`config.mk`:
```
export PLATFORM = asap7
export DESIGN_NAME = phys_free_list
export DESIGN_NICKNAME = d
export VERILOG_FILES = /design/src/rtl/phys_free_list.sv
export SDC_FILE = /design/constraint.sdc
export NUM_CORES = 1
export LEC_CHECK = 0
export BUFFER_PORTS_ARGS = -buffer_cell BUFx2_ASAP7_75t_R
export CAP_MARGIN = 40
export CORE_MARGIN = 1
export CORE_UTILIZATION = 30
export CORNER = WC
export DETAILED_ROUTE_END_ITERATION = 12
export HOLD_SLACK_MARGIN = 6.0
export PLACE_DENSITY_LB_ADDON = 0.08
export SLEW_MARGIN = 20
export SYNTH_ARGS = -nofsm -noshare
export SYNTH_HDL_FRONTEND = slang
export SYNTH_SLANG_ARGS = --single-unit
```
`constraint.sdc`:
```
# times in ps, capacitances in fF
create_clock -name clk_i -period 750 [get_ports clk_i]
set_clock_uncertainty 5 [all_clocks]
set_input_delay 0 -clock clk_i [delete_from_list [all_inputs] [get_ports clk_i]]
set_output_delay 0 -clock clk_i [all_outputs]
set_load 2 [all_outputs]
```
`src/rtl/phys_free_list.sv`:
```
// Physical register free list: one allocation per cycle to rename, reclaim on ROB free, rewind on flush.
// Latency: alloc_reg_o is a zero-latency read of the speculative head; frees become allocatable the next cycle.
// Backpressure: alloc_ready_o drops when no speculative entry remains; misuse sets sticky error_o.
// Optional double-free checking is built when PHYS_FREE_LIST_CHECK_EN is defined.
module phys_free_list #(
  parameter int NUM_PHYS_REG = 128,
  parameter int NUM_ARCH_REG = 16,
  parameter int FL_DEPTH     = NUM_PHYS_REG - NUM_ARCH_REG,
  localparam int REG_W       = $clog2(NUM_PHYS_REG),
  localparam int CNT_W       = $clog2(FL_DEPTH + 1)
) (
  input  logic             clk_i,
  input  logic             reset_i,
  input  logic             alloc_v_i,
  output logic             alloc_ready_o,
  output logic [REG_W-1:0] alloc_reg_o,
  input  logic             commit_alloc_i,
  input  logic             free_v_i,
  input  logic [REG_W-1:0] free_reg_i,
  input  logic             flush_i,
  output logic [CNT_W-1:0] free_count_o,
  output logic             error_o
);

  localparam int PTR_W = (FL_DEPTH > 1) ? $clog2(FL_DEPTH) : 1;

  logic [REG_W-1:0] mem [FL_DEPTH];
  logic [PTR_W-1:0] spec_head, commit_head, tail;
  logic [CNT_W-1:0] spec_count, commit_count;
  logic             error_q;

  logic [PTR_W-1:0] spec_head_nxt, commit_head_nxt, tail_nxt;
  logic [CNT_W-1:0] spec_count_nxt, commit_count_nxt;
  logic             alloc_fire, commit_fire, free_fire;
  logic             alloc_err, commit_err, overflow_err, dbl_free;

  // Explicit wrap so a non-power-of-two depth works.
  function automatic logic [PTR_W-1:0] ptr_inc(input logic [PTR_W-1:0] p);
    return (p == PTR_W'(FL_DEPTH - 1)) ? '0 : p + PTR_W'(1);
  endfunction

  assign alloc_ready_o = (spec_count != '0);
  assign alloc_reg_o   = mem[spec_head];
  assign free_count_o  = spec_count;
  assign error_o       = error_q;

  // An allocation in a flush cycle is discarded along with the rest of the speculative state.
  assign alloc_fire   = alloc_v_i & alloc_ready_o & ~flush_i;
  assign alloc_err    = alloc_v_i & ~alloc_ready_o;
  // Commit only makes sense when something is speculatively allocated beyond the committed head.
  assign commit_fire  = commit_alloc_i & (commit_count != spec_count);
  assign commit_err   = commit_alloc_i & (commit_count == spec_count);
  assign free_fire    = free_v_i & (commit_count != CNT_W'(FL_DEPTH));
  assign overflow_err = free_v_i & (commit_count == CNT_W'(FL_DEPTH));

  // Next-state pointers and counts; flush rewinds to the committed view including this cycle's commit/free.
  always_comb begin
    commit_head_nxt  = commit_fire ? ptr_inc(commit_head) : commit_head;
    tail_nxt         = free_fire ? ptr_inc(tail) : tail;
    commit_count_nxt = commit_count + CNT_W'(free_fire) - CNT_W'(commit_fire);
    spec_head_nxt    = alloc_fire ? ptr_inc(spec_head) : spec_head;
    spec_count_nxt   = spec_count + CNT_W'(free_fire) - CNT_W'(alloc_fire);
    if (flush_i) begin
      spec_head_nxt  = commit_head_nxt;
      spec_count_nxt = commit_count_nxt;
    end
  end

  // State register: buffer contents, pointers, counts and the sticky error flag.
  always_ff @(posedge clk_i) begin
    if (reset_i) begin
      for (int i = 0; i < FL_DEPTH; i++) begin
        mem[i] <= REG_W'(NUM_ARCH_REG + i);
      end
      spec_head    <= '0;
      commit_head  <= '0;
      tail         <= '0;
      spec_count   <= CNT_W'(FL_DEPTH);
      commit_count <= CNT_W'(FL_DEPTH);
      error_q      <= 1'b0;
    end else begin
      if (free_fire) begin
        mem[tail] <= free_reg_i;
      end
      spec_head    <= spec_head_nxt;
      commit_head  <= commit_head_nxt;
      tail         <= tail_nxt;
      spec_count   <= spec_count_nxt;
      commit_count <= commit_count_nxt;
      error_q      <= error_q | alloc_err | commit_err | overflow_err | dbl_free;
    end
  end

`ifdef PHYS_FREE_LIST_CHECK_EN
  // in_list tracks registers sitting in the free portion; spec_alloc remembers
  // uncommitted allocations so a flush can put their bits back.
  logic [NUM_PHYS_REG-1:0] in_list, in_list_nxt;
  logic [NUM_PHYS_REG-1:0] spec_alloc, spec_alloc_nxt;

  assign dbl_free = free_fire & in_list[free_reg_i];

  // Bitmap updates: commit retires a speculative bit, alloc moves a reg out, free brings one in.
  always_comb begin
    in_list_nxt    = in_list;
    spec_alloc_nxt = spec_alloc;
    if (commit_fire) begin
      spec_alloc_nxt[mem[commit_head]] = 1'b0;
    end
    if (alloc_fire) begin
      in_list_nxt[alloc_reg_o]    = 1'b0;
      spec_alloc_nxt[alloc_reg_o] = 1'b1;
    end
    if (free_fire) begin
      in_list_nxt[free_reg_i] = 1'b1;
    end
    if (flush_i) begin
      in_list_nxt    = in_list_nxt | spec_alloc_nxt;
      spec_alloc_nxt = '0;
    end
  end

  // Bitmap registers; registers above the architectural range start out free.
  always_ff @(posedge clk_i) begin
    if (reset_i) begin
      for (int i = 0; i < NUM_PHYS_REG; i++) begin
        in_list[i] <= (i >= NUM_ARCH_REG);
      end
      spec_alloc <= '0;
    end else begin
      in_list    <= in_list_nxt;
      spec_alloc <= spec_alloc_nxt;
    end
  end
`else
  assign dbl_free = 1'b0;
`endif

endmodule

```
## Word level (Yosys, flattened, before mapping)

Memories as Yosys holds them, arrays and structs flattened. A register that Yosys moved wholly into a read port is not among the register bits.
Index checks and enable logic that the tools add are counted.

| word-level totals | value |
|---|---|
| bits in registers | 36 |
| bits in latches | 0 |
| memory bits (writable) | 784 |
| memory bits (read-only) | 0 |
| input bits | 13 |
| output and inout port bits | 16 |
| logic and storage cells | 53 |
| memories kept | 1 |

Memory list:

| memory | words | bits a word | rd ports | clocked after memory_dff | write ports | RTL line | text |
|---|---|---|---|---|---|---|---|
| mem | 112 | 7 | 1 | 1 | 112 | 27 | `logic [REG_W-1:0] mem [FL_DEPTH];` |

| cells by class | value |
|---|---|
| add/subtract/negate cells | 7 |
| multiply operators | 0 |
| divide/modulo/power cells | 0 |
| order comparisons | 0 |
| eq/ne operators | 7 |
| shift operators | 0 |
| muxes and demuxes | 17 |
| bitwise operators | 12 |
| reduce and logical (&&, ||, !) cells | 3 |

Operators with widths:

| cell | number |
|---|---|
| 7-bit two-way mux | 11 |
| 7-bit == test (second input constant) | 4 |
| 7-bit by 1-bit adder with 7-bit output (second input constant) | 3 |
| 7-bit by 1-bit adder with 7-bit output | 2 |
| 7-bit by 1-bit subtractor with 7-bit output | 2 |
| 1-bit bitwise AND | 7 |
| 7-bit == test | 1 |
| 7-bit != test | 1 |
| 7-bit != test (second input constant) | 1 |
| 7-bit nonzero test | 1 |
| 7-bit OR reduction | 1 |
| 1-bit two-way mux | 6 |
| 1-bit OR | 3 |
| 1-bit inverter | 2 |
| 2-bit nonzero test | 1 |

## Logic depth before layout (Yosys ltp)

Gate-level depths: netlist of run 1.

| depth | value |
|---|---|
| depth in word-level cells | 7 |
| gate-level depth with buffers | 13 |
| mapped depth without buffers | 12 |

## Least setup slack after synthesis of run 1

No wires, ideal clock.

| timing path | value |
|---|---|
| kind | reg2reg |
| start point | reg commit_count[1] |
| end point | reg spec_count[6], in the netlist free_count_o[6] |
| setup time | 29.6 ps |
| data arrival time | 641.3 ps |
| data required time | 715.4 ps |
| slack | 74.1 ps |
| stages on the path, launching flop included | 14 |
| buffers on the path | 1 |
| period minus slack after synthesis | 675.9 ps |
| cells stage by stage | DFFHQNx1 BUFx4f NAND3x1 OR5x1 AND2x2 XOR2x2 NOR2x1 FAx1 OR4x1 OR3x1 OA21x2 XNOR2x2 NAND2x1 AO22x1 |

| on the way | value |
|---|---|
| longest elaborated chain between the ends | 5 |
| elaborated cells between the ends (all ways) | 9 |
| classes of those cells | add/sub (4); eq/ne (2); mux (1); bitwise (2) |

Ends and longest elaborated chain:

| element | RTL line | text |
|---|---|---|
| from (decl) | 29 | `logic [CNT_W-1:0] spec_count, commit_count;` |
| from (signal assigned) | 79 | `commit_count <= CNT_W'(FL_DEPTH);` |
| from (signal assigned) | 89 | `commit_count <= commit_count_nxt;` |
| 7-bit != test | 53 | `assign free_fire = free_v_i & (commit_count != CNT_W'(FL_DEPTH));` |
| 1-bit bitwise AND | 53 |  |
| 7-bit by 1-bit adder with 7-bit output, on equally long branches | 62, 60 |  |
| 7-bit by 1-bit subtractor with 7-bit output, on equally long branches | 62, 60 |  |
| 7-bit two-way mux * | 63 | `if (flush_i) begin` |
| to (signal assigned) | 78 | `spec_count <= CNT_W'(FL_DEPTH);` |
| to (signal assigned) | 88 | `spec_count <= spec_count_nxt;` |
| to (decl) | 29 |  |

Every way passes the cells marked *; elsewhere a longest branch is shown, timed or not.
A chain may end at the register's enable or synchronous reset.

==> results of run 1 <==
[cells in the mapped netlist]
library cell  number
INVx2              1
AO32x1            15
NAND2x1          590
XNOR2x2           24
NOR3x1             1
BUFx2            381
BUFx6f            29
FAx1               2
AO21x2             1
OA22x2             2
AO21x1           387
BUFx12f            3
BUFx3             72
AOI221x1           1
AND4x2             1
AND4x1            10
AND2x2           104
INVx1            675
XOR2x2             6
AND2x4             7
AOI21x1            7
OA33x2            12
OAI21x1          215
AO211x2            1
OA21x2           947
AO221x1            1
AND3x1           180
BUFx4f            15
AOI211x1           1
NAND2x2            6
OR2x2              9
NAND3x1            4
OR4x1              6
AND5x1             3
AO22x1             4
OR3x1            488
DFFHQNx1         939
OR5x1              3
NOR2x1            71
OA211x2          454
[routing by layer]
metal	GRT usage (%)	wire length [µm]
M3	19.6	10200
M7	0	0
M2	24.9	9620
M6	0	7
M5	1.06	242
M4	1.15	962
[power breakdown]
group	switching (W)	internal, W	total [W]	leakage [nW]
clock network	0.000454	0.000757	0.00121	729
logic	0.000433	0.000389	0.000830	7450
registers	0.0000156	0.00120	0.00122	2760
total	0.000902	0.00235	0.00326	10900
[state kept, by name, summed over array words and instances, names as in the netlist, named ones only]
register and flops:
mem 896, free_count_o 7, spec_head 7, error_o 1, tail 7, commit_head 7, commit_count 7
[cell type report]
cell class / instances / area (µm²)
clock buffers: 101 / 32.6
fillers: 10700 / 1570
clock inverters: 10 / 0.948
inverters: 676 / 29.8
repair inverters: 1 / 0.0875
flip-flops and latches: 939 / 274
multi-input cells: 3563 / 351
well taps: 446 / 13.0
repair buffers: 324 / 38.0
[cells by family after synthesis]
logic type,share of synthesized area [%]
buffers and inverters,10.1
AOI/OAI and AO/OA,30.9
xor gates and xnor gates,0.692
DFF,39.4
and+or+nand+nor,18.9
adders and majority gates,0.0587
[how the worst max path moves through the flow]
stage / endpoint / cells after the start / slack (ps)
2_1_floorplan: free_count_o[6]$_SDFF_PP1_ / 13 / 74
3_3_place_gp: free_count_o[6]$_SDFF_PP1_ / 12 / 62
3_5_place_dp: free_count_o[6]$_SDFF_PP1_ / 12 / 66
4_1_cts: alloc_reg_o[0] / 11 / -42
5_1_grt: alloc_reg_o[0] / 11 / -51
6_report: alloc_reg_o[0] / 10 / -26
[per-stage QoR]
step                hold slack, ps  power (W)
floorplan                     48.0    0.00188
global placement              80.1    0.00200
detailed placement            80.0    0.00199
CTS                           9.01    0.00327
global route                  15.5    0.00335
finish                        24.5    0.00326
[worst max-delay path, cell delays in order, from the launching register on]
cell and delay (ps):
DFFHQNx3 118, BUFx6f 39, BUFx12f 29, BUFx6f 43
OA211x2 60, OA21x2 37, OR3x1 49, OA211x2 67
OA33x2 76, OA211x2 71, BUFx6f 32
[cell usage in the layout (no fill, tap or decap), types with 7 or more instances in the layout]
cell and n:
AND3x1 180, BUFx16f 13, AO32x1 15, NOR2x1 71, OAI21x1 215, XNOR2x2 24, INVx1 671, BUFx24 59
NAND2x1 590, OR2x2 9, BUFx2 162, BUFx12f 26, OA33x2 12, OA211x2 454, BUFx6f 51, DFFHQNx1 934
BUFx8 8, AOI21x1 7, BUFx10 22, AND2x2 104, BUFx3 39, OR3x1 488, INVx3 7, AND2x4 7
BUFx5 17, AND4x1 10, AO21x1 387, BUFx4f 25, OA21x2 947
[timing repair]
item | in CTS | in global routing
endpoints found under the setup margin | 7 | 7
endpoints found under the hold margin | 408 | 0
gates cloned | 15 | 2
setup buffers | 29 | 14
pin swaps | 23 | 13
hold buffers | 54 | 0
==> impl_metrics.json, run 1 <==
{
  "critical_path_required_ps": 745,
  "grt_first_pass_wirelength_mm": 29.2,
  "latest_clock_arrival_within_the_worst_skew_pair_ps": 134,
  "failed_checks": "negative setup slack",
  "leak_pwr_nw": 10900,
  "route.final.wire_length_mm": 21.1,
  "reg2reg_depth": 12,
  "worstHoldPathCells": 5,
  "worst-path-max-fanout": 28,
  "clkSinkCount": 939,
  "rsz0062_at_grt": "true",
  "critPathCaptureType": "primary output",
  "top_level_ports": 29,
  "hpwl_mm": 12.3,
  "antennaDiodeCount": 0,
  "worst_setup_path_start_kind": "register",
  "std_cell_rows": 178,
  "drc_errors": 0,
  "final_cell_area_um2": 739,
  "floorplan.core_area_um2": 2310,
  "avgRoutedWirePerCell_um": 3.48,
  "global_route.usage.total_pct": 9.65,
  "yosysWarningCount": 1,
  "synth_area_leaders": "DFFHQNx1, OA21x2, OA211x2",
  "first_global_vias": 42900,
  "timing.hold.worst.class": "in -> reg",
  "largest_net_degree_at_the_start_of_global_routing": 73,
  "grt_remaining_overflow": 0,
  "layout-area-overhead-vs-synth_pct": 6.35,
  "drtIter0Drc": 1119,
  "first_pass_iters": 4,
  "post-place-cells": 5828,
  "postSynthCellCount": 5678,
  "worstHoldStart": "free_reg_i[3]",
  "power.density_cell_area_nw_per_um2": 4410,
  "syn-cell-area_um2": 695,
  "crit-reg2reg-capture": "free_count_o[6]$_SDFF_PP1_",
  "ys_ff_latch": 939,
  "post_synth_num_cell_types": 40,
  "synth_top_cell_by_area": "DFFHQNx1",
  "ratio_of_final_minimum_period_to_clock_period_pct": 103,
  "worst_slew_pin_slew_ps": 242,
  "timing.setup.critical_path_class": "reg -> out",
  "final.setup.worst_slack_ps": -25.9,
  "clock_pin_slew_on_the_worst_setup_and_hold_paths_ps": 22,
  "vias_per_cell": 8.39,
  "max_cap_viols": 0,
  "tritoncts_clock_tree": "built",
  "cts_made_buffers": 60,
  "timing.hold.worst_endpoint": "mem[53][3]$_SDFFCE_PN0P_",
  "port_buffers": 28,
  "via_count": 50900,
  "minimum_period_implied_by_the_final_worst_setup_slack_ps": 776,
  "finalHoldViolations": 0,
  "slew_headroom_pct": 24.3,
  "routabilityCongestion": 0.546,
  "sequential_share_of_the_synthesized_area_pct": 39.4,
  "clock_tree.buffer_depth": 3,
  "outcome": "finished with violations",
  "report.final.setup_viol": 7,
  "nets": 5580,
  "instances_no_fill": 6060,
  "post_route_cells_drive_above_1_share_pct": 36.0,
  "yosysTopAreaCellShare_pct": 39.4,
  "htree_num_levels": 2,
  "die_w_um": 50.1,
  "cp_data_arrival_time_ps": 771,
  "ant_nets": 0,
  "ff2ff_setup_slack_ps": 67,
  "timing_max_transition_violations_final": 0,
  "irDropWorstVdd_mv": 2.04,
  "place_area_um2": 687,
  "maxClockFrequency_ghz": 1.29,
  "syn-mean-instance-area_um2": 0.122,
  "place_ws_ps": 66.1,
  "regToRegStartpoint": "commit_count[0]$_SDFF_PP0_",
  "die_area_um2": 2510,
  "clk_root_buffer_cell": "BUFx16f",
  "postLayoutCoreUtil_pct": 32.0,
  "final.setup.tns_ps": -116,
  "fp.dieH_um": 50.1,
  "initial_core_util_pct": 30.1,
  "syn_nets": 5693
}
Note: power is estimated with default switching activity, not from simulation.
==> run 2, diff against run 1 <==
--- a/config.mk
+++ b/config.mk
@@ -13,6 +13,7 @@
 export DETAILED_ROUTE_END_ITERATION = 12
 export HOLD_SLACK_MARGIN = 6.0
 export PLACE_DENSITY_LB_ADDON = 0.08
+export REMOVE_ABC_BUFFERS = 1
 export SLEW_MARGIN = 20
 export SYNTH_ARGS = -nofsm -noshare
 export SYNTH_HDL_FRONTEND = slang
==> impl_metrics.json, run 2 (same netlist as run 1, synthesis figures left out) <==
{
  "outcome": "finished with violations",
  "failed_checks": "negative setup slack",
  "place_ws_ps": 55.3,
  "top_level_ports": 29,
  "clock_tree.buffer_depth": 3,
  "std_cell_rows": 178,
  "maxClockFrequency_ghz": 1.28,
  "avgRoutedWirePerCell_um": 3.56,
  "initial_core_util_pct": 30.1,
  "die_area_um2": 2510,
  "crit_path_max_incr_delay_ps": 132,
  "finalHoldViolations": 0,
  "crit_path_cell_trace": "BUFx12f -> BUFx12f -> BUFx16f -> OA211x2 -> OA21x2 -> OR3x1 -> OA211x2 -> OR3x1 -> OA211x2 -> BUFx6f",
  "multiInputGateArea_um2": 351,
  "cts_made_buffers": 60,
  "crit_path_top_delay_cell": "DFFHQNx3",
  "timing.setup.critical_path_class": "reg -> out",
  "timing.hold.worst.class": "in -> reg",
  "die_w_um": 50.1,
  "worst_setup_path_start_kind": "register",
  "route.final.wire_length_mm": 21.5,
  "registers.top_by_ff_count": "mem",
  "via_count": 50500,
  "fp.dieH_um": 50.1,
  "vias_per_cell": 8.38,
  "path_delay_family": "compound AO/OA/AOI/OAI gates",
  "worst_slew_pin_slew_ps": 255,
  "rsz0062_at_grt": "true",
  "post_route_cells_drive_above_1_share_pct": 35.6,
  "worstHoldPathCells": 6,
  "routabilityCongestion": 0.562,
  "first_global_vias": 42800,
  "final_cell_area_um2": 735,
  "max_cap_viols": 0,
  "number_of_logic_stages_on_the_critical_path_including_buffering": 10,
  "worst-path-max-fanout": 47,
  "fill_cells": 10700,
  "slew_headroom_pct": 20.2,
  "worstHoldStart": "reset_i",
  "leak_pwr_nw": 10900,
  "grt_first_pass_wirelength_mm": 29.8,
  "tritoncts_clock_tree": "built",
  "first_pass_iters": 4,
  "place_area_um2": 687,
  "antennaDiodeCount": 0,
  "ratio_of_final_minimum_period_to_clock_period_pct": 104,
  "drtIter0Drc": 1123,
  "clkSinkCount": 939,
  "drc_errors": 0,
  "reg2reg_depth": 12,
  "critPathCaptureType": "primary output",
  "report.final.setup_viol": 7,
  "critPathBufInv": 4,
  "timing_max_transition_violations_final": 0,
  "latest_clock_arrival_within_the_worst_skew_pair_ps": 139,
  "flip_flop_count_of_the_largest_register_after_layout": 896,
  "hpwl_mm": 12.8,
  "minimum_period_implied_by_the_final_worst_setup_slack_ps": 782,
  "final.setup.worst_slack_ps": -31.7,
  "critical_path.most_common_cell": "OA211x2",
  "clock_pin_slew_on_the_worst_setup_and_hold_paths_ps": 22,
  "layout-area-overhead-vs-synth_pct": 5.73,
  "grt_remaining_overflow": 0,
  "regToRegStartpoint": "commit_count[3]$_SDFF_PP0_",
  "htree_num_levels": 2,
  "irDropWorstVdd_mv": 3.25,
  "regArea_um2": 274,
  "nets": 5548,
  "largest_net_degree_at_the_start_of_global_routing": 86,
  "commonest_non_fill_non_tap_cell_in_the_layout": "OA21x2",
  "leading_cell_types_in_the_layout_fill_and_taps_excluded": "OA21x2, DFFHQNx1, INVx1, NAND2x1, OR3x1",
  "port_buffers": 28,
  "clk_root_buffer_cell": "BUFx16f",
  "power.density_cell_area_nw_per_um2": 4340,
  "floorplan.core_area_um2": 2310,
  "global_route.usage.total_pct": 9.90,
  "ant_nets": 0,
  "critical_path_required_ps": 745,
  "cp_data_arrival_time_ps": 777
}
## run 2: repair_timing
action	in CTS	in global routing
hold endpoints to repair	355	2
setup endpoints to repair	7	7
setup buffers	21	2
pin swaps	20	12
cloned	11	0
hold buffers	52	1
## run 2: routing by layer
| metal | GRT usage, % | wire, µm |
|---|---|---|
| M2 | 25.9 | 9930 |
| M3 | 19.6 | 10100 |
| M4 | 1.68 | 1180 |
| M5 | 0.980 | 220 |
| M6 | 0 | 0 |
| M7 | 0 | 0 |
## run 2: path summary, 6_finish.rpt
check	slack [ps]	end
hold reg to reg	96	mem[120][4]$_DFFE_PP_
setup reg to reg	65	free_count_o[6]$_SDFF_PP1_
setup / recovery	-32	alloc_reg_o[0]
hold / removal	18	tail[2]$_SDFFE_PP0P_
## run 2: worst register-to-register path, stage by stage (launching register included)
cell and delay [ps]:
DFFHQNx1 118, XNOR2x2 57, AND4x2 60, AO21x2 48, XOR2x2 50, NOR2x1 25
FAx1 47, OR4x1 80, OR3x1 50, OA21x2 29, XNOR2x2 41, NAND2x1 19
AO22x1 38
## run 2: final cells by class
class | instances | area share, %
Sequential cell | 939 | 37.3
Clock buffer | 100 | 4.21
Multi-Input combinational cell | 3563 | 47.8
Clock inverter | 8 | 0.125
Timing Repair inverter | 1 | 0.0139
Timing Repair Buffer | 292 | 4.81
Inverter | 676 | 4.06
Tap cell | 446 | 1.77
## run 2: power by group
group          internal [W]  switching (W)  leakage [nW]
sequential          0.00120      0.0000157          2760
combinational      0.000369       0.000429          7420
clock              0.000717       0.000448           687
## run 2: per-stage QoR
| stage | TNS, ps | total power (W) | util [%] | hold WS [ps] | instances |
|---|---|---|---|---|---|
| final | -182 | 0.00319 | 31.8 | 18.3 | 6025 |
| after global routing | -362 | 0.00328 | 31.8 | 11.9 | 6025 |
| after CTS | -278 | 0.00321 | 31.7 | 7.37 | 6014 |
| after detailed placement | 0 | 0.00199 | 29.7 | 61.7 | 5822 |
| after global placement | 0 | 0.00200 | 29.7 | 62.2 | 5822 |
| after floorplan | -250691 | 0.00190 | - | -13.7 | 5178 |
